===== src/rtl/sobel_ctrl.sv =====
// Frame sequencer for the Sobel compute stage: fetches prev/curr/next row words, strobes loads and
// shifts, writes results back with a one-group lag plus a per-row flush. One memory access in flight.
module sobel_ctrl #(
    parameter int IMG_W    = 16,
    parameter int IMG_H    = 16,
    parameter int ADDR_W   = 16,
    parameter int SRC_BASE = 0,
    parameter int DST_BASE = 'h1000
) (
    input  logic              clk_i,
    input  logic              rst_i,
    input  logic              start_i,
    output logic              busy_o,
    output logic              done_o,
    output logic [ADDR_W-1:0] mem_adr_o,
    output logic              mem_stb_o,
    output logic              mem_we_o,
    output logic [31:0]       mem_dat_o,
    input  logic [31:0]       mem_dat_i,
    input  logic              mem_ack_i,
    output logic [31:0]       dat_o,
    output logic              prev_row_load_o,
    output logic              curr_row_load_o,
    output logic              next_row_load_o,
    output logic              shift_en_o,
    input  logic [31:0]       result_i
);
    localparam int WPR = IMG_W / 4;
    localparam int GW  = (WPR > 2) ? $clog2(WPR) : 1;
    localparam int RW  = $clog2(IMG_H);
    localparam logic [ADDR_W-1:0] WPR_A = ADDR_W'(WPR);
    localparam logic [ADDR_W-1:0] SRC_A = ADDR_W'(SRC_BASE);
    localparam logic [ADDR_W-1:0] DST_A = ADDR_W'(DST_BASE);

    typedef enum logic [2:0] {IDLE, RD_PREV, RD_CURR, RD_NEXT, SHIFT, WR, FLUSH, DONE} state_t;

    state_t            state, state_nxt;
    logic [1:0]        sh_cnt;
    logic [GW-1:0]     g;
    logic [RW-1:0]     r;
    logic [ADDR_W-1:0] row_base;   // r * WPR, kept incrementally
    logic              tail;       // set once the flush is done: the pending write is the row's last word
    logic              ack, shift_last, last_row, last_grp;

    assign ack        = mem_ack_i & mem_stb_o;
    // The SHIFT cycle that carries the next-row load is the load-settle cycle; no shift there.
    assign shift_en_o = (state == SHIFT && !next_row_load_o) || state == FLUSH;
    assign shift_last = shift_en_o && sh_cnt == 2'd3;
    assign last_row   = r == RW'(IMG_H - 2);
    assign last_grp   = g == GW'(WPR - 1);

    assign busy_o    = state != IDLE;
    assign done_o    = state == DONE;
    assign mem_stb_o = state == RD_PREV || state == RD_CURR || state == RD_NEXT || state == WR;
    assign mem_we_o  = state == WR;
    assign mem_dat_o = (state == WR) ? result_i : 32'h0;

    always_comb begin
        mem_adr_o = '0;
        case (state)
            RD_PREV: mem_adr_o = SRC_A + row_base - WPR_A + ADDR_W'(g);
            RD_CURR: mem_adr_o = SRC_A + row_base + ADDR_W'(g);
            RD_NEXT: mem_adr_o = SRC_A + row_base + WPR_A + ADDR_W'(g);
            WR:      mem_adr_o = DST_A + row_base + ADDR_W'(g) - (tail ? '0 : ADDR_W'(1));
            default: mem_adr_o = '0;
        endcase
    end

    always_comb begin
        state_nxt = state;
        case (state)
            IDLE:    if (start_i) state_nxt = RD_PREV;
            RD_PREV: if (ack) state_nxt = RD_CURR;
            RD_CURR: if (ack) state_nxt = RD_NEXT;
            RD_NEXT: if (ack) state_nxt = SHIFT;
            SHIFT:   if (shift_last) state_nxt = (g == '0) ? RD_PREV : WR;
            FLUSH:   if (shift_last) state_nxt = WR;
            WR: begin
                if (ack) begin
                    if (tail)          state_nxt = last_row ? DONE : RD_PREV;
                    else if (last_grp) state_nxt = FLUSH;
                    else               state_nxt = RD_PREV;
                end
            end
            DONE:    state_nxt = IDLE;
            default: state_nxt = IDLE;
        endcase
    end

    always_ff @(posedge clk_i or posedge rst_i) begin
        if (rst_i) begin
            state           <= IDLE;
            sh_cnt          <= 2'd0;
            g               <= '0;
            r               <= RW'(1);
            row_base        <= WPR_A;
            tail            <= 1'b0;
            dat_o           <= 32'h0;
            prev_row_load_o <= 1'b0;
            curr_row_load_o <= 1'b0;
            next_row_load_o <= 1'b0;
        end else begin
            state           <= state_nxt;
            prev_row_load_o <= ack && state == RD_PREV;
            curr_row_load_o <= ack && state == RD_CURR;
            next_row_load_o <= ack && state == RD_NEXT;
            if (ack && !mem_we_o) dat_o <= mem_dat_i;
            if (shift_en_o) sh_cnt <= sh_cnt + 2'd1;
            if (state == SHIFT && shift_last && g == '0) g <= g + GW'(1);
            if (state == FLUSH && shift_last) tail <= 1'b1;
            if (state == WR && ack) begin
                if (tail) begin
                    tail <= 1'b0;
                    g    <= '0;
                    if (last_row) begin
                        r        <= RW'(1);
                        row_base <= WPR_A;
                    end else begin
                        r        <= r + RW'(1);
                        row_base <= row_base + WPR_A;
                    end
                end else if (!last_grp) begin
                    g <= g + GW'(1);
                end
            end
        end
    end
endmodule


===== config.mk =====
export PLATFORM = ihp-sg13g2
export DESIGN_NAME = sobel_ctrl
export DESIGN_NICKNAME = d
export VERILOG_FILES = /design/src/rtl/sobel_ctrl.sv
export SDC_FILE = /design/constraint.sdc
export NUM_CORES = 1
export LEC_CHECK = 0
export BUFFER_PORTS_ARGS = -buffer_cell sg13g2_buf_4
export CORE_ASPECT_RATIO = 0.7
export CORE_MARGIN = 20
export CORE_UTILIZATION = 47
export DETAILED_ROUTE_END_ITERATION = 10
export HOLD_SLACK_MARGIN = 0.03
export PLACE_DENSITY = 0.9
export SLEW_MARGIN = 30
export SYNTH_ARGS = -nofsm -noshare
export SYNTH_HDL_FRONTEND = slang
export SYNTH_SLANG_ARGS = --single-unit

===== constraint.sdc =====
create_clock -name clk_i -period 1.6 [get_ports clk_i]
set_input_delay 0.32 -clock clk_i [delete_from_list [all_inputs] [get_ports clk_i]]
set_output_delay 0.32 -clock clk_i [all_outputs]
set_load 0.05 [all_outputs]

==> results of run 1 <==
-- path summary, 6_finish.rpt --
| kind | from | endpoint | slack (ns) | depth (start not counted) |
|---|---|---|---|---|
| worst max-delay path | row_base[7] | mem_adr_o[14] | -0.39 | 10 |
| worst min-delay path | mem_dat_i[4] | dat_o[4] | 0.22 | 2 |
| worst max register to register | row_base[2] | row_base[6] | 0.11 | 14 |
| worst min register to register | sh_cnt[1] | sh_cnt[1] | 0.30 | 1 |
| max in group asynchronous | rst_i | dat_o[25] | 0.84 | 4 |
| min in group asynchronous | rst_i | g[1] | 0.43 | 3 |
-- cell type report --
class	instances	area, µm²	share of cell area
Clock buffer	17	749.3	0.06703
Multi-Input combinational cell	359	3816	0.3413
Clock inverter	3	16.33	0.001461
Sequential cell	61	3012	0.2694
Inverter	16	99.79	0.008927
Timing Repair Buffer	285	3485	0.3118
-- where the power goes --
group / switching (mW) / total (mW) / internal, mW
logic: 2.84 / 4.85 / 2.01
registers: 0.277 / 3.17 / 2.89
clock network: 0.560 / 2.06 / 1.50
-- flip-flops by register name, summed over array words and instances (netlist names) --
name,flops
r,4
g,2
tail,1
prev_row_load_o,1
curr_row_load_o,1
sh_cnt,2
next_row_load_o,1
row_base,14
dat_o,32
state,3
-- cells by family after synthesis --
family,count (synthesis)
simple gates,205
flops,61
xor+xnor,13
buf+inv,62
mux,35
compound gates,106
-- worst reg2reg max path, delay by kind of cell, from the launching register on --
kind	cells	stage delay (ns)
compound gates	2	0.16
buf+inv	9	0.76
flops	1	0.19
simple gates	3	0.26
-- repair_timing --
action | in CTS | in global routing
gates resized for setup | 54 | 32
setup buffers | 33 | 11
endpoints found under the setup margin | 37 | 48
pin swaps | 17 | 20
-- Yosys cell counts (4+ instances only) --
cell / instances / area, µm²
a21o_1: 6 / 76.20
a21oi_1: 23 / 208.7
a221oi_1: 8 / 116.1
a22oi_1: 8 / 86.79
and2_1: 39 / 353.8
buf_1: 34 / 246.8
buf_2: 5 / 45.36
buf_4: 5 / 72.58
dfrbpq_1: 61 / 2988
inv_1: 14 / 76.20
mux2_1: 35 / 635.0
nand2_1: 39 / 283.0
nand2b_1: 12 / 108.9
nand3_1: 16 / 145.2
nand4_1: 8 / 87.09
nor2_1: 35 / 254.0
nor2b_1: 10 / 90.72
nor3_1: 17 / 154.2
nor4_2: 4 / 87.09
o21ai_1: 61 / 553.4
or2_1: 8 / 72.58
xnor2_1: 8 / 116.1
xor2_1: 5 / 72.58
-- layer usage --
metal / vias up / part of all wire / global-route usage
Metal5: - / 0.00032 / 0
Metal4: 4 / 0.063 / 0.007639
Metal3: 251 / 0.40 / 0.1507
Metal2: 2175 / 0.54 / 0.2832
Metal1: 2223 / - / -
-- per-stage QoR --
step           setup WS (ns)   TNS, ns
6_report             -0.3884    -3.834
5_1_grt              -0.4788    -5.170
4_1_cts              -0.3027    -2.765
3_5_place_dp        -0.03858  -0.04031
3_3_place_gp         0.06177         0
2_1_floorplan        -0.1840   -0.6262
==> run_results.csv, run 1 <==
group,metric,value,unit
grt,grt_max_degree,17,
floorplan,die-area,27000,µm²
timing,worstMarginPinSlew,0.2812,ns
timing,hold_viol_final,0,
timing,clock_skew,0.007638,ns
route,wl_metal2,11650,µm
placement,dp_cells,683,
synth,synth_cell_type_count,35,
pwr,power_leakage,329.7,nW
synth,synthCells,482,
placement,post_dp_cell_area,9743,µm²
floorplan,tap_cells,0,
synth,synth_compound_area_frac,0.1444,
floorplan,die_h,143.6,µm
grt,grt_pass1_vias,4557,
layout,num-nets-final,808,
floorplan,rows,26,
timing,setup_viol,14,
setup_path,critPathArrivalTime,1.67,ns
clocking,tritoncts,"built",
pwr,vdd_drop_max,0.01168,V
clocking,root_buffer,"buf_8",
timing,final.period_utilization,1.243,
floorplan,initial_core_util,0.4961,
synth,syn_area,7209,µm²
layout,layout_common_cells,"buf_4, buf_1, o21ai_1",
synth,ys_seq_area_frac,0.4146,
floorplan,num_io_pins,156,
setup_path,crit_path_cell_trace,"or4_1 > nor4_2 > buf_2 > buf_2 > buf_2 > a21oi_2 > xnor2_1 > nand2_1 > nand3_1 > buf_8",
timing,whs,0.2218,ns
setup_path,crit_family,"simple AND/OR/NAND/NOR gates",
floorplan,dieWidth,188.0,µm
layout,final_area,11180,µm²
clocking,cts_buffers,17,
outcome,status,"complete, but fails checks",
synth,synth_fp_nets,550,
route,wl_metal3,8597,µm
setup_path,crit_buf_inv,4,
setup_path,cp_max_fo,4,
timing,fanout_violations,1,
pwr,fin_total_pwr,10.08,mW
grt,grt_pass1_wl,32260,µm
floorplan,coreArea,14530,µm²
synth,avgSynthCellArea,14.96,µm²
route,ant_nets,0,
clocking,cts_num_sinks,61,
setup_path,crit_type,"reg2out",
clocking,cts_max_level,4,
route,wl_per_cell,29.19,µm
layout,diodes,0,
route,drt_iter0_markers,383,
grt,grt_use_total,0.1053,
clocking,insertion_delay,0.29,ns
layout,drive_gt1_frac,0.3549,
synth,synth_xor_area_frac,0.02618,
grt,grt_overflow,0,
setup_path,crit_top_cell,"buf_2",
pwr,p_per_area,901.7,nW/µm²
layout,fill_cells,590,
synth,synth-seq-cells,61,
layout,final_common_cell,"buf_4",
route,wl_metal4,1373,µm
clocking,clk_pin_slew,0.03,ns
setup_path,cp-end-kind,"primary output",
route,avgViaCountPerCell,6.279,
setup_path,worstPathRequired,1.28,ns
setup_path,cpMaxStageDelayCell,"or4_1",
timing,fin_crit,1.988,ns
setup_path,cpPeakStageDelay,0.23,ns
placement,port_buffers,155,
route,drc,0,
layout,area_delta_synth_final,55.07,%
synth,yosysWarnings,1,
outcome,violations,"fanout limit, setup timing",
grt,antenna_found_initial,0,
flow_run,drv_cap,0,
clocking,clockBufferDepth,2,
timing,slew_viol_final,0,
placement,place_hpwl,16570,µm
route,num_vias,4653,
route,wirelength,21630,µm
clocking,ctsHoldBuffers,0,
synth,synth-simple-area-share,0.2570,
timing,clock.fmax,502.9,MHz
timing,worst_slew_margin_rel,0.8879,
min_path,hp-class,"in2reg",
timing,layout_setup_ws,-0.3884,ns
timing,rsz0062_at_grt,"true",
layout,final_cells,741,
synth,synth_comb_area_leader,"simple AND/OR/NAND/NOR gates",
synth,synth_mux_area_frac,0.08810,
route,drtPass1Iterations,5,
layout,final_util,0.7694,
synth,yosys_most_used_dff,"dfrbpq_1",
placement,gp_congestion,0.5962,
setup_path,start_kind,"flop",
Power figures use the tool's default switching activity.
==> run 2: changes to the inputs <==
--- a/config.mk
+++ b/config.mk
@@ -5,13 +5,15 @@
 export SDC_FILE = /design/constraint.sdc
 export NUM_CORES = 1
 export LEC_CHECK = 0
+export ABC_AREA = 1
 export BUFFER_PORTS_ARGS = -buffer_cell sg13g2_buf_4
 export CORE_ASPECT_RATIO = 0.7
 export CORE_MARGIN = 20
-export CORE_UTILIZATION = 47
+export CORE_UTILIZATION = 46
 export DETAILED_ROUTE_END_ITERATION = 10
 export HOLD_SLACK_MARGIN = 0.03
 export PLACE_DENSITY = 0.9
+export RECOVER_POWER = 100
 export SLEW_MARGIN = 30
 export SYNTH_ARGS = -nofsm -noshare
 export SYNTH_HDL_FRONTEND = slang
==> constraint.sdc (replaced) <==
create_clock -name clk_i -period 1.6 [get_ports clk_i]
set_input_delay 0.16 -clock clk_i [delete_from_list [all_inputs] [get_ports clk_i]]
set_output_delay 0.16 -clock clk_i [all_outputs]
set_load 0.05 [all_outputs]
==> run 2 against run 1 <==
Compared with the run above: the flow still finishes with violations (fanout limit, setup timing); sequential power up 7.3%; critical endpoint is now mem_adr_o[13]; area after synthesis down 5.6%; largest power group unchanged; routed wire length up 21%; clock-buffer cell count unchanged.
==> run_results.csv, run 2 <==
group,metric,value,unit
route,wl_per_cell,37.35,µm
setup_path,crit_type,"reg2out",
timing,final.period_utilization,1.224,
synth,netlist.area_leader.share,0.4391,
layout,top_regs,"dat_o (32), row_base (14), r (4)",
setup_path,timing.rr.end,"row_base[13]",
clocking,cts_buffers,17,
synth,ys_seq_area_frac,0.4391,
min_path,holdPathEnd,"dat_o[0]",
placement,dpl_worst_slack,0.05468,ns
synth,syn_area,6806,µm²
clocking,root_buffer,"buf_8",
setup_path,cp_max_fo,3,
floorplan,die_h,141.8,µm
setup_path,worstPathRequired,1.44,ns
route,ant_nets,0,
grt,grt_pass1_vias,4374,
pwr,p_per_area,1063,nW/µm²
placement,place_hpwl,15540,µm
synth,synthCells,453,
setup_path,crit_top_cell,"nand3_1",
pwr,fin_total_pwr,10.84,mW
synth,yosysWarnings,1,
grt,antenna_found_initial,0,
setup_path,crit_family,"simple AND/OR/NAND/NOR gates",
route,drt_iter0_markers,658,
layout,final_util,0.7157,
route,drtPass1Iterations,5,
setup_path,critPathArrivalTime,1.80,ns
route,wirelength,26150,µm
layout,fill_cells,547,
synth,synth_top_area_cell,"dfrbpq_1",
clocking,clockBufferDepth,2,
layout,final_area,10200,µm²
setup_path,cp-end-kind,"primary output",
flow_run,drv_cap,0,
route,num_vias,4997,
floorplan,tap_cells,0,
layout,largest_reg_flops,32,
timing,setup_viol,19,
timing,fin_tns_setup,-3.590,ns
grt,grt_overflow,0,
setup_path,cpPeakStageDelay,0.21,ns
clocking,cts_num_sinks,61,
grt,grt_max_degree,17,
clocking,cts_max_level,4,
timing,fin_crit,1.958,ns
layout,final_cells,700,
synth,synthTopCellsByCount,"nand2_1, dfrbpq_1, o21ai_1",
synth,synth_fp_nets,521,
placement,gp_congestion,0.5112,
timing,slew_viol_final,0,
layout,largest-register,"dat_o",
floorplan,die-area,26280,µm²
synth,synth_cell_type_count,29,
floorplan,dieWidth,185.4,µm
synth,synth.most_common_cell,"nand2_1",
grt,grt_pass1_wl,32750,µm
pwr,vdd_drop_max,0.02542,V
outcome,violations,"fanout limit, setup timing",
floorplan,coreArea,14250,µm²
synth,synth-seq-cells,61,
min_path,hp-start,"mem_dat_i[0]",
floorplan,num_io_pins,156,
pwr,power_leakage,371.3,nW
timing,layout_setup_ws,-0.3581,ns
floorplan,rows,26,
setup_path,rr_startpoint,"row_base[2]",
min_path,min_path_cells,2,
timing,worstMarginPinSlew,0.4410,ns
layout,drive_gt1_frac,0.2871,
route,avgViaCountPerCell,7.139,
route,wl_metal2,12680,µm
setup_path,setup.reg_to_reg.worst_slack,-0.34,ns
synth,netlist_top_cells_area,"dfrbpq_1, mux2_1, nand2_1",
route,wl_metal3,8870,µm
route,wl_metal4,4370,µm
timing,hold_viol_final,0,
clocking,clk_pin_slew,0.03,ns
placement,port_buffers,155,
placement,dp_cells,635,
timing,whs,0.05361,ns
layout,final_common_cell,"buf_1",
clocking,insertion_delay,0.29,ns
timing,worst_slew_margin_rel,0.8241,
placement,post_dp_cell_area,9099,µm²
setup_path,worstRegToRegCells,16,
layout,num-nets-final,767,
timing,clock_skew,0.01205,ns
synth,yosys_most_used_dff,"dfrbpq_1",
setup_path,crit_buf_inv,4,
synth,avgSynthCellArea,15.02,µm²
layout,area_delta_synth_final,49.83,%
timing,rsz0062_at_grt,"true",
setup_path,start_kind,"flop",
timing,fanout_violations,1,
setup_path,crit_path_cell_trace,"inv_8 > nand3_1 > nor3_2 > nand3_1 > buf_4 > buf_1 > o21ai_1 > nand3_1 > nand3_1 > buf_8",
floorplan,initial_core_util,0.4777,
setup_path,cpMaxStageDelayCell,"dfrbpq_2",
min_path,hp-class,"in2reg",
clocking,tritoncts,"built",
outcome,status,"complete, but fails checks",
grt,grt_use_total,0.1128,
route,drc,0,
layout,layout_common_cells,"buf_1, buf_4, nand2_1",
layout,diodes,0,
timing,clock.fmax,510.7,MHz
-- run 2: cells by family (layout without fill, tap and decap cells) --
family                    after synthesis  after routing  synth area share
AOI/OAI and AO/OA                      76             76            0.1042
xor gates and xnor gates               19             19           0.04052
buffers and inverters                  64            311           0.08585
DFF                                    61             61            0.4391
muxes                                  32             32           0.08531
and+or+nand+nor                       201            201            0.2450
-- run 2: final cells by class --
cell class	count	area, µm²	area share
clock inverters	3	16.33	0.001601
clock buffers	17	749.3	0.07349
flip-flops and latches	61	2999	0.2941
repair buffers	251	2836	0.2781
multi-input cells	328	3333	0.3269
inverters	40	263.1	0.02580
-- run 2: how the worst max path moves through the flow --
stage	from	endpoint	slack, ns	cells past startpoint
2_1_floorplan	row_base[2]	mem_adr_o[14]	0.05	11
3_3_place_gp	state[1]	mem_adr_o[13]	0.07	8
3_5_place_dp	row_base[5]	mem_adr_o[14]	0.05	9
4_1_cts	row_base[2]	mem_adr_o[14]	-0.13	11
5_1_grt	row_base[2]	row_base[13]	-0.44	16
6_report	row_base[2]	mem_adr_o[13]	-0.36	10
-- run 2: per-layer routing --
| metal | share of wire | vias to the layer above | global-route usage |
|---|---|---|---|
| Metal5 | 0.0086 | - | 0 |
| Metal4 | 0.17 | 35 | 0.01848 |
| Metal3 | 0.34 | 592 | 0.1449 |
| Metal2 | 0.48 | 2334 | 0.3111 |
| Metal1 | - | 2036 | - |
-- run 2: timing repair --
item / 4_1_cts / 5_1_grt
setup buffers: 42 / 17
gates resized for setup: 30 / 42
endpoints found under the hold margin: 0 / 0
pin swaps: 12 / 10
hold buffers: 0 / 0
endpoints found under the setup margin: 39 / 54
-- run 2: power by group --
group | switching (mW) | internal, mW
logic | 3.56 | 1.76
clock network | 0.613 | 1.50
registers | 0.374 | 3.03
==> run 3: changes to the inputs <==
--- a/config.mk
+++ b/config.mk
@@ -18,3 +18,4 @@
 export SYNTH_ARGS = -nofsm -noshare
 export SYNTH_HDL_FRONTEND = slang
 export SYNTH_SLANG_ARGS = --single-unit
+export TNS_END_PERCENT = 10
==> run 3 against run 2 <==
Compared with the run above: the flow still finishes with violations (fanout limit, setup timing); final cell count down 1.6%; global-route usage down 0.38 points; setup slack better by 0.075 ns; via count shrank 9.0%; clock skew is 0.0029 ns lower; clock power down 2%; sequential share of layout area rose by 0.57 points; utilization fell by 1.5 points; worst hold slack gained 0.0066 ns; non-clock buffer count is 11 lower; routed wire length shrank 16%; critical path type unchanged; fmax is 4.0% higher.
==> run_results.csv, run 3 (synthesis results as in run 2) <==
group,metric,value,unit
route,drtPass1Iterations,5,
layout,num-nets-final,756,
floorplan,dieWidth,185.4,µm
setup_path,start_kind,"flop",
setup_path,crit_cells,8,
pwr,vdd_drop_max,0.02754,V
clocking,clockBufferDepth,2,
setup_path,timing.rr.end,"row_base[14]",
route,num_vias,4547,
setup_path,setup.reg_to_reg.worst_slack,-0.16,ns
clocking,cts_max_level,4,
setup_path,cp-end-kind,"primary output",
floorplan,die-area,26280,µm²
setup_path,rr_startpoint,"row_base[2]",
setup_path,cpPeakStageDelay,0.25,ns
floorplan,rows,26,
timing,clock_skew,0.009127,ns
layout,drive_gt1_frac,0.2700,
setup_path,crit_type,"reg2out",
timing,worstMarginPinSlew,0.3917,ns
route,drc,0,
grt,grt_use_total,0.1091,
timing,worst_slew_margin_rel,0.8438,
clocking,clk_pin_slew,0.03,ns
grt,grt_pass1_vias,4309,
route,ant_nets,0,
floorplan,num_io_pins,156,
clocking,tritoncts,"built",
route,wl_per_cell,31.91,µm
route,avgViaCountPerCell,6.599,
pwr,fin_total_pwr,10.32,mW
route,drt_iter0_markers,498,
setup_path,crit_buf_inv,4,
floorplan,die_h,141.8,µm
clocking,cts_buffers,17,
pwr,p_seq_frac,0.326,
grt,grt_overflow,0,
setup_path,cp-endpoint,"mem_adr_o[13]",
setup_path,cp-startpoint,"state[1]",
layout,top_regs,"dat_o (32), row_base (14), r (4)",
floorplan,coreArea,14250,µm²
layout,diodes,0,
pwr,p_int,6.161,mW
placement,port_buffers,155,
setup_path,cp_max_fo,6,
setup_path,crit_path_cell_trace,"inv_1 > nor2_1 > inv_2 > nor2_2 > buf_2 > nand3_1 > nand3_1 > buf_8",
pwr,p_per_area,1033,nW/µm²
timing,final.period_utilization,1.177,
setup_path,crit_top_cell,"nand3_1",
layout,final_util,0.7010,
timing,fin_crit,1.883,ns
layout,fill_cells,584,
setup_path,cpMaxStageDelayCell,"nor2_1",
timing,setup_viol,42,
setup_path,critPathArrivalTime,1.72,ns
timing,layout_setup_ws,-0.2832,ns
pwr,combPwrFrac,0.474,
placement,gp_congestion,0.5112,
timing,fanout_violations,1,
layout,largest_reg_flops,32,
placement,place_hpwl,15540,µm
floorplan,tap_cells,0,
clocking,cts_num_sinks,61,
grt,grt_pass1_wl,31820,µm
pwr,p_switching,4.160,mW
placement,dp_cells,635,
floorplan,initial_core_util,0.4777,
grt,antenna_found_initial,0,
setup_path,crit_family,"simple AND/OR/NAND/NOR gates",
setup_path,worstRegToRegCells,17,
timing,clock.fmax,531.0,MHz
layout,largest-register,"dat_o",
layout,area_delta_synth_final,46.73,%
flow_run,drv_cap,0,
setup_path,worstPathRequired,1.44,ns
timing,slew_viol_final,0,
outcome,status,"complete, but fails checks",
layout,layout_common_cells,"buf_4, buf_1, nand2_1",
timing,hold_viol_final,0,
pwr,switching_share,0.4031,
min_path,hp-class,"in2reg",
pwr,power_leakage,374.8,nW
clocking,root_buffer,"buf_8",
route,wirelength,21990,µm
layout,final_cells,689,
layout,final_common_cell,"buf_4",
timing,rsz0062_at_grt,"true",
pwr,clock_power_share,0.200,
clocking,insertion_delay,0.29,ns
grt,grt_max_degree,17,
outcome,violations,"fanout limit, setup timing",
[run 3: layout make-up]
type | instances | area, µm² | share of cell area
sequential | 61 | 2994 | 0.2998
clock inverter | 3 | 16.33 | 0.001635
inverter | 40 | 248.6 | 0.02489
clock buffer | 17 | 749.3 | 0.07504
multi-input combinational | 328 | 3280 | 0.3285
timing repair buffer | 240 | 2698 | 0.2702
[run 3: worst min path at each step]
stage / end / slack (ns) / startpoint / cells after the start
after global routing: dat_o[30] / 0.03 / mem_dat_i[30] / 2
after floorplan: sh_cnt[0] / 0.26 / sh_cnt[0] / 1
after global placement: sh_cnt[1] / 0.28 / sh_cnt[1] / 1
final: dat_o[20] / 0.06 / mem_dat_i[20] / 2
after CTS: dat_o[5] / 0.04 / mem_dat_i[5] / 2
after detailed placement: sh_cnt[1] / 0.29 / sh_cnt[1] / 1
[run 3: what timing repair did]
| action | in CTS | in global routing |
|---|---|---|
| cloned | 0 | 0 |
| gates resized for setup | 24 | 10 |
| hold buffers | 0 | 0 |
| pin swaps | 9 | 8 |
| endpoints found under the setup margin | 39 | 60 |
| setup buffers | 32 | 12 |
[run 3: routing by layer]
metal / global-route usage / wire, µm / up-vias / share of wire
Metal5: 0 / 90 / - / 0.0041
Metal4: 0.01709 / 2255 / 17 / 0.10
Metal3: 0.1422 / 7857 / 383 / 0.36
Metal2: 0.2987 / 11780 / 2135 / 0.54
Metal1: - / - / 2012 / -
[run 3: per-stage QoR]
stage	setup slack [ns]	cell area (µm²)	setup TNS, ns	hold slack [ns]
6_report	-0.2832	9986	-3.851	0.06019
3_5_place_dp	0.05468	9099	0	0.2903
4_1_cts	-0.1292	10190	-1.834	0.04100
3_3_place_gp	0.07219	9092	0	0.2784
5_1_grt	-0.3248	9986	-8.679	0.03355
2_1_floorplan	0.05032	6806	0	0.2648
[run 3: power groups by stage]
stage,Sequential [mW],Clock (mW),Combinational (mW)
after floorplan,3.94,0,2.60
after global placement,3.34,0,4.67
after detailed placement,3.37,0,4.77
after CTS,3.38,2.07,5.04
after global routing,3.42,2.13,5.13
final,3.37,2.06,4.89
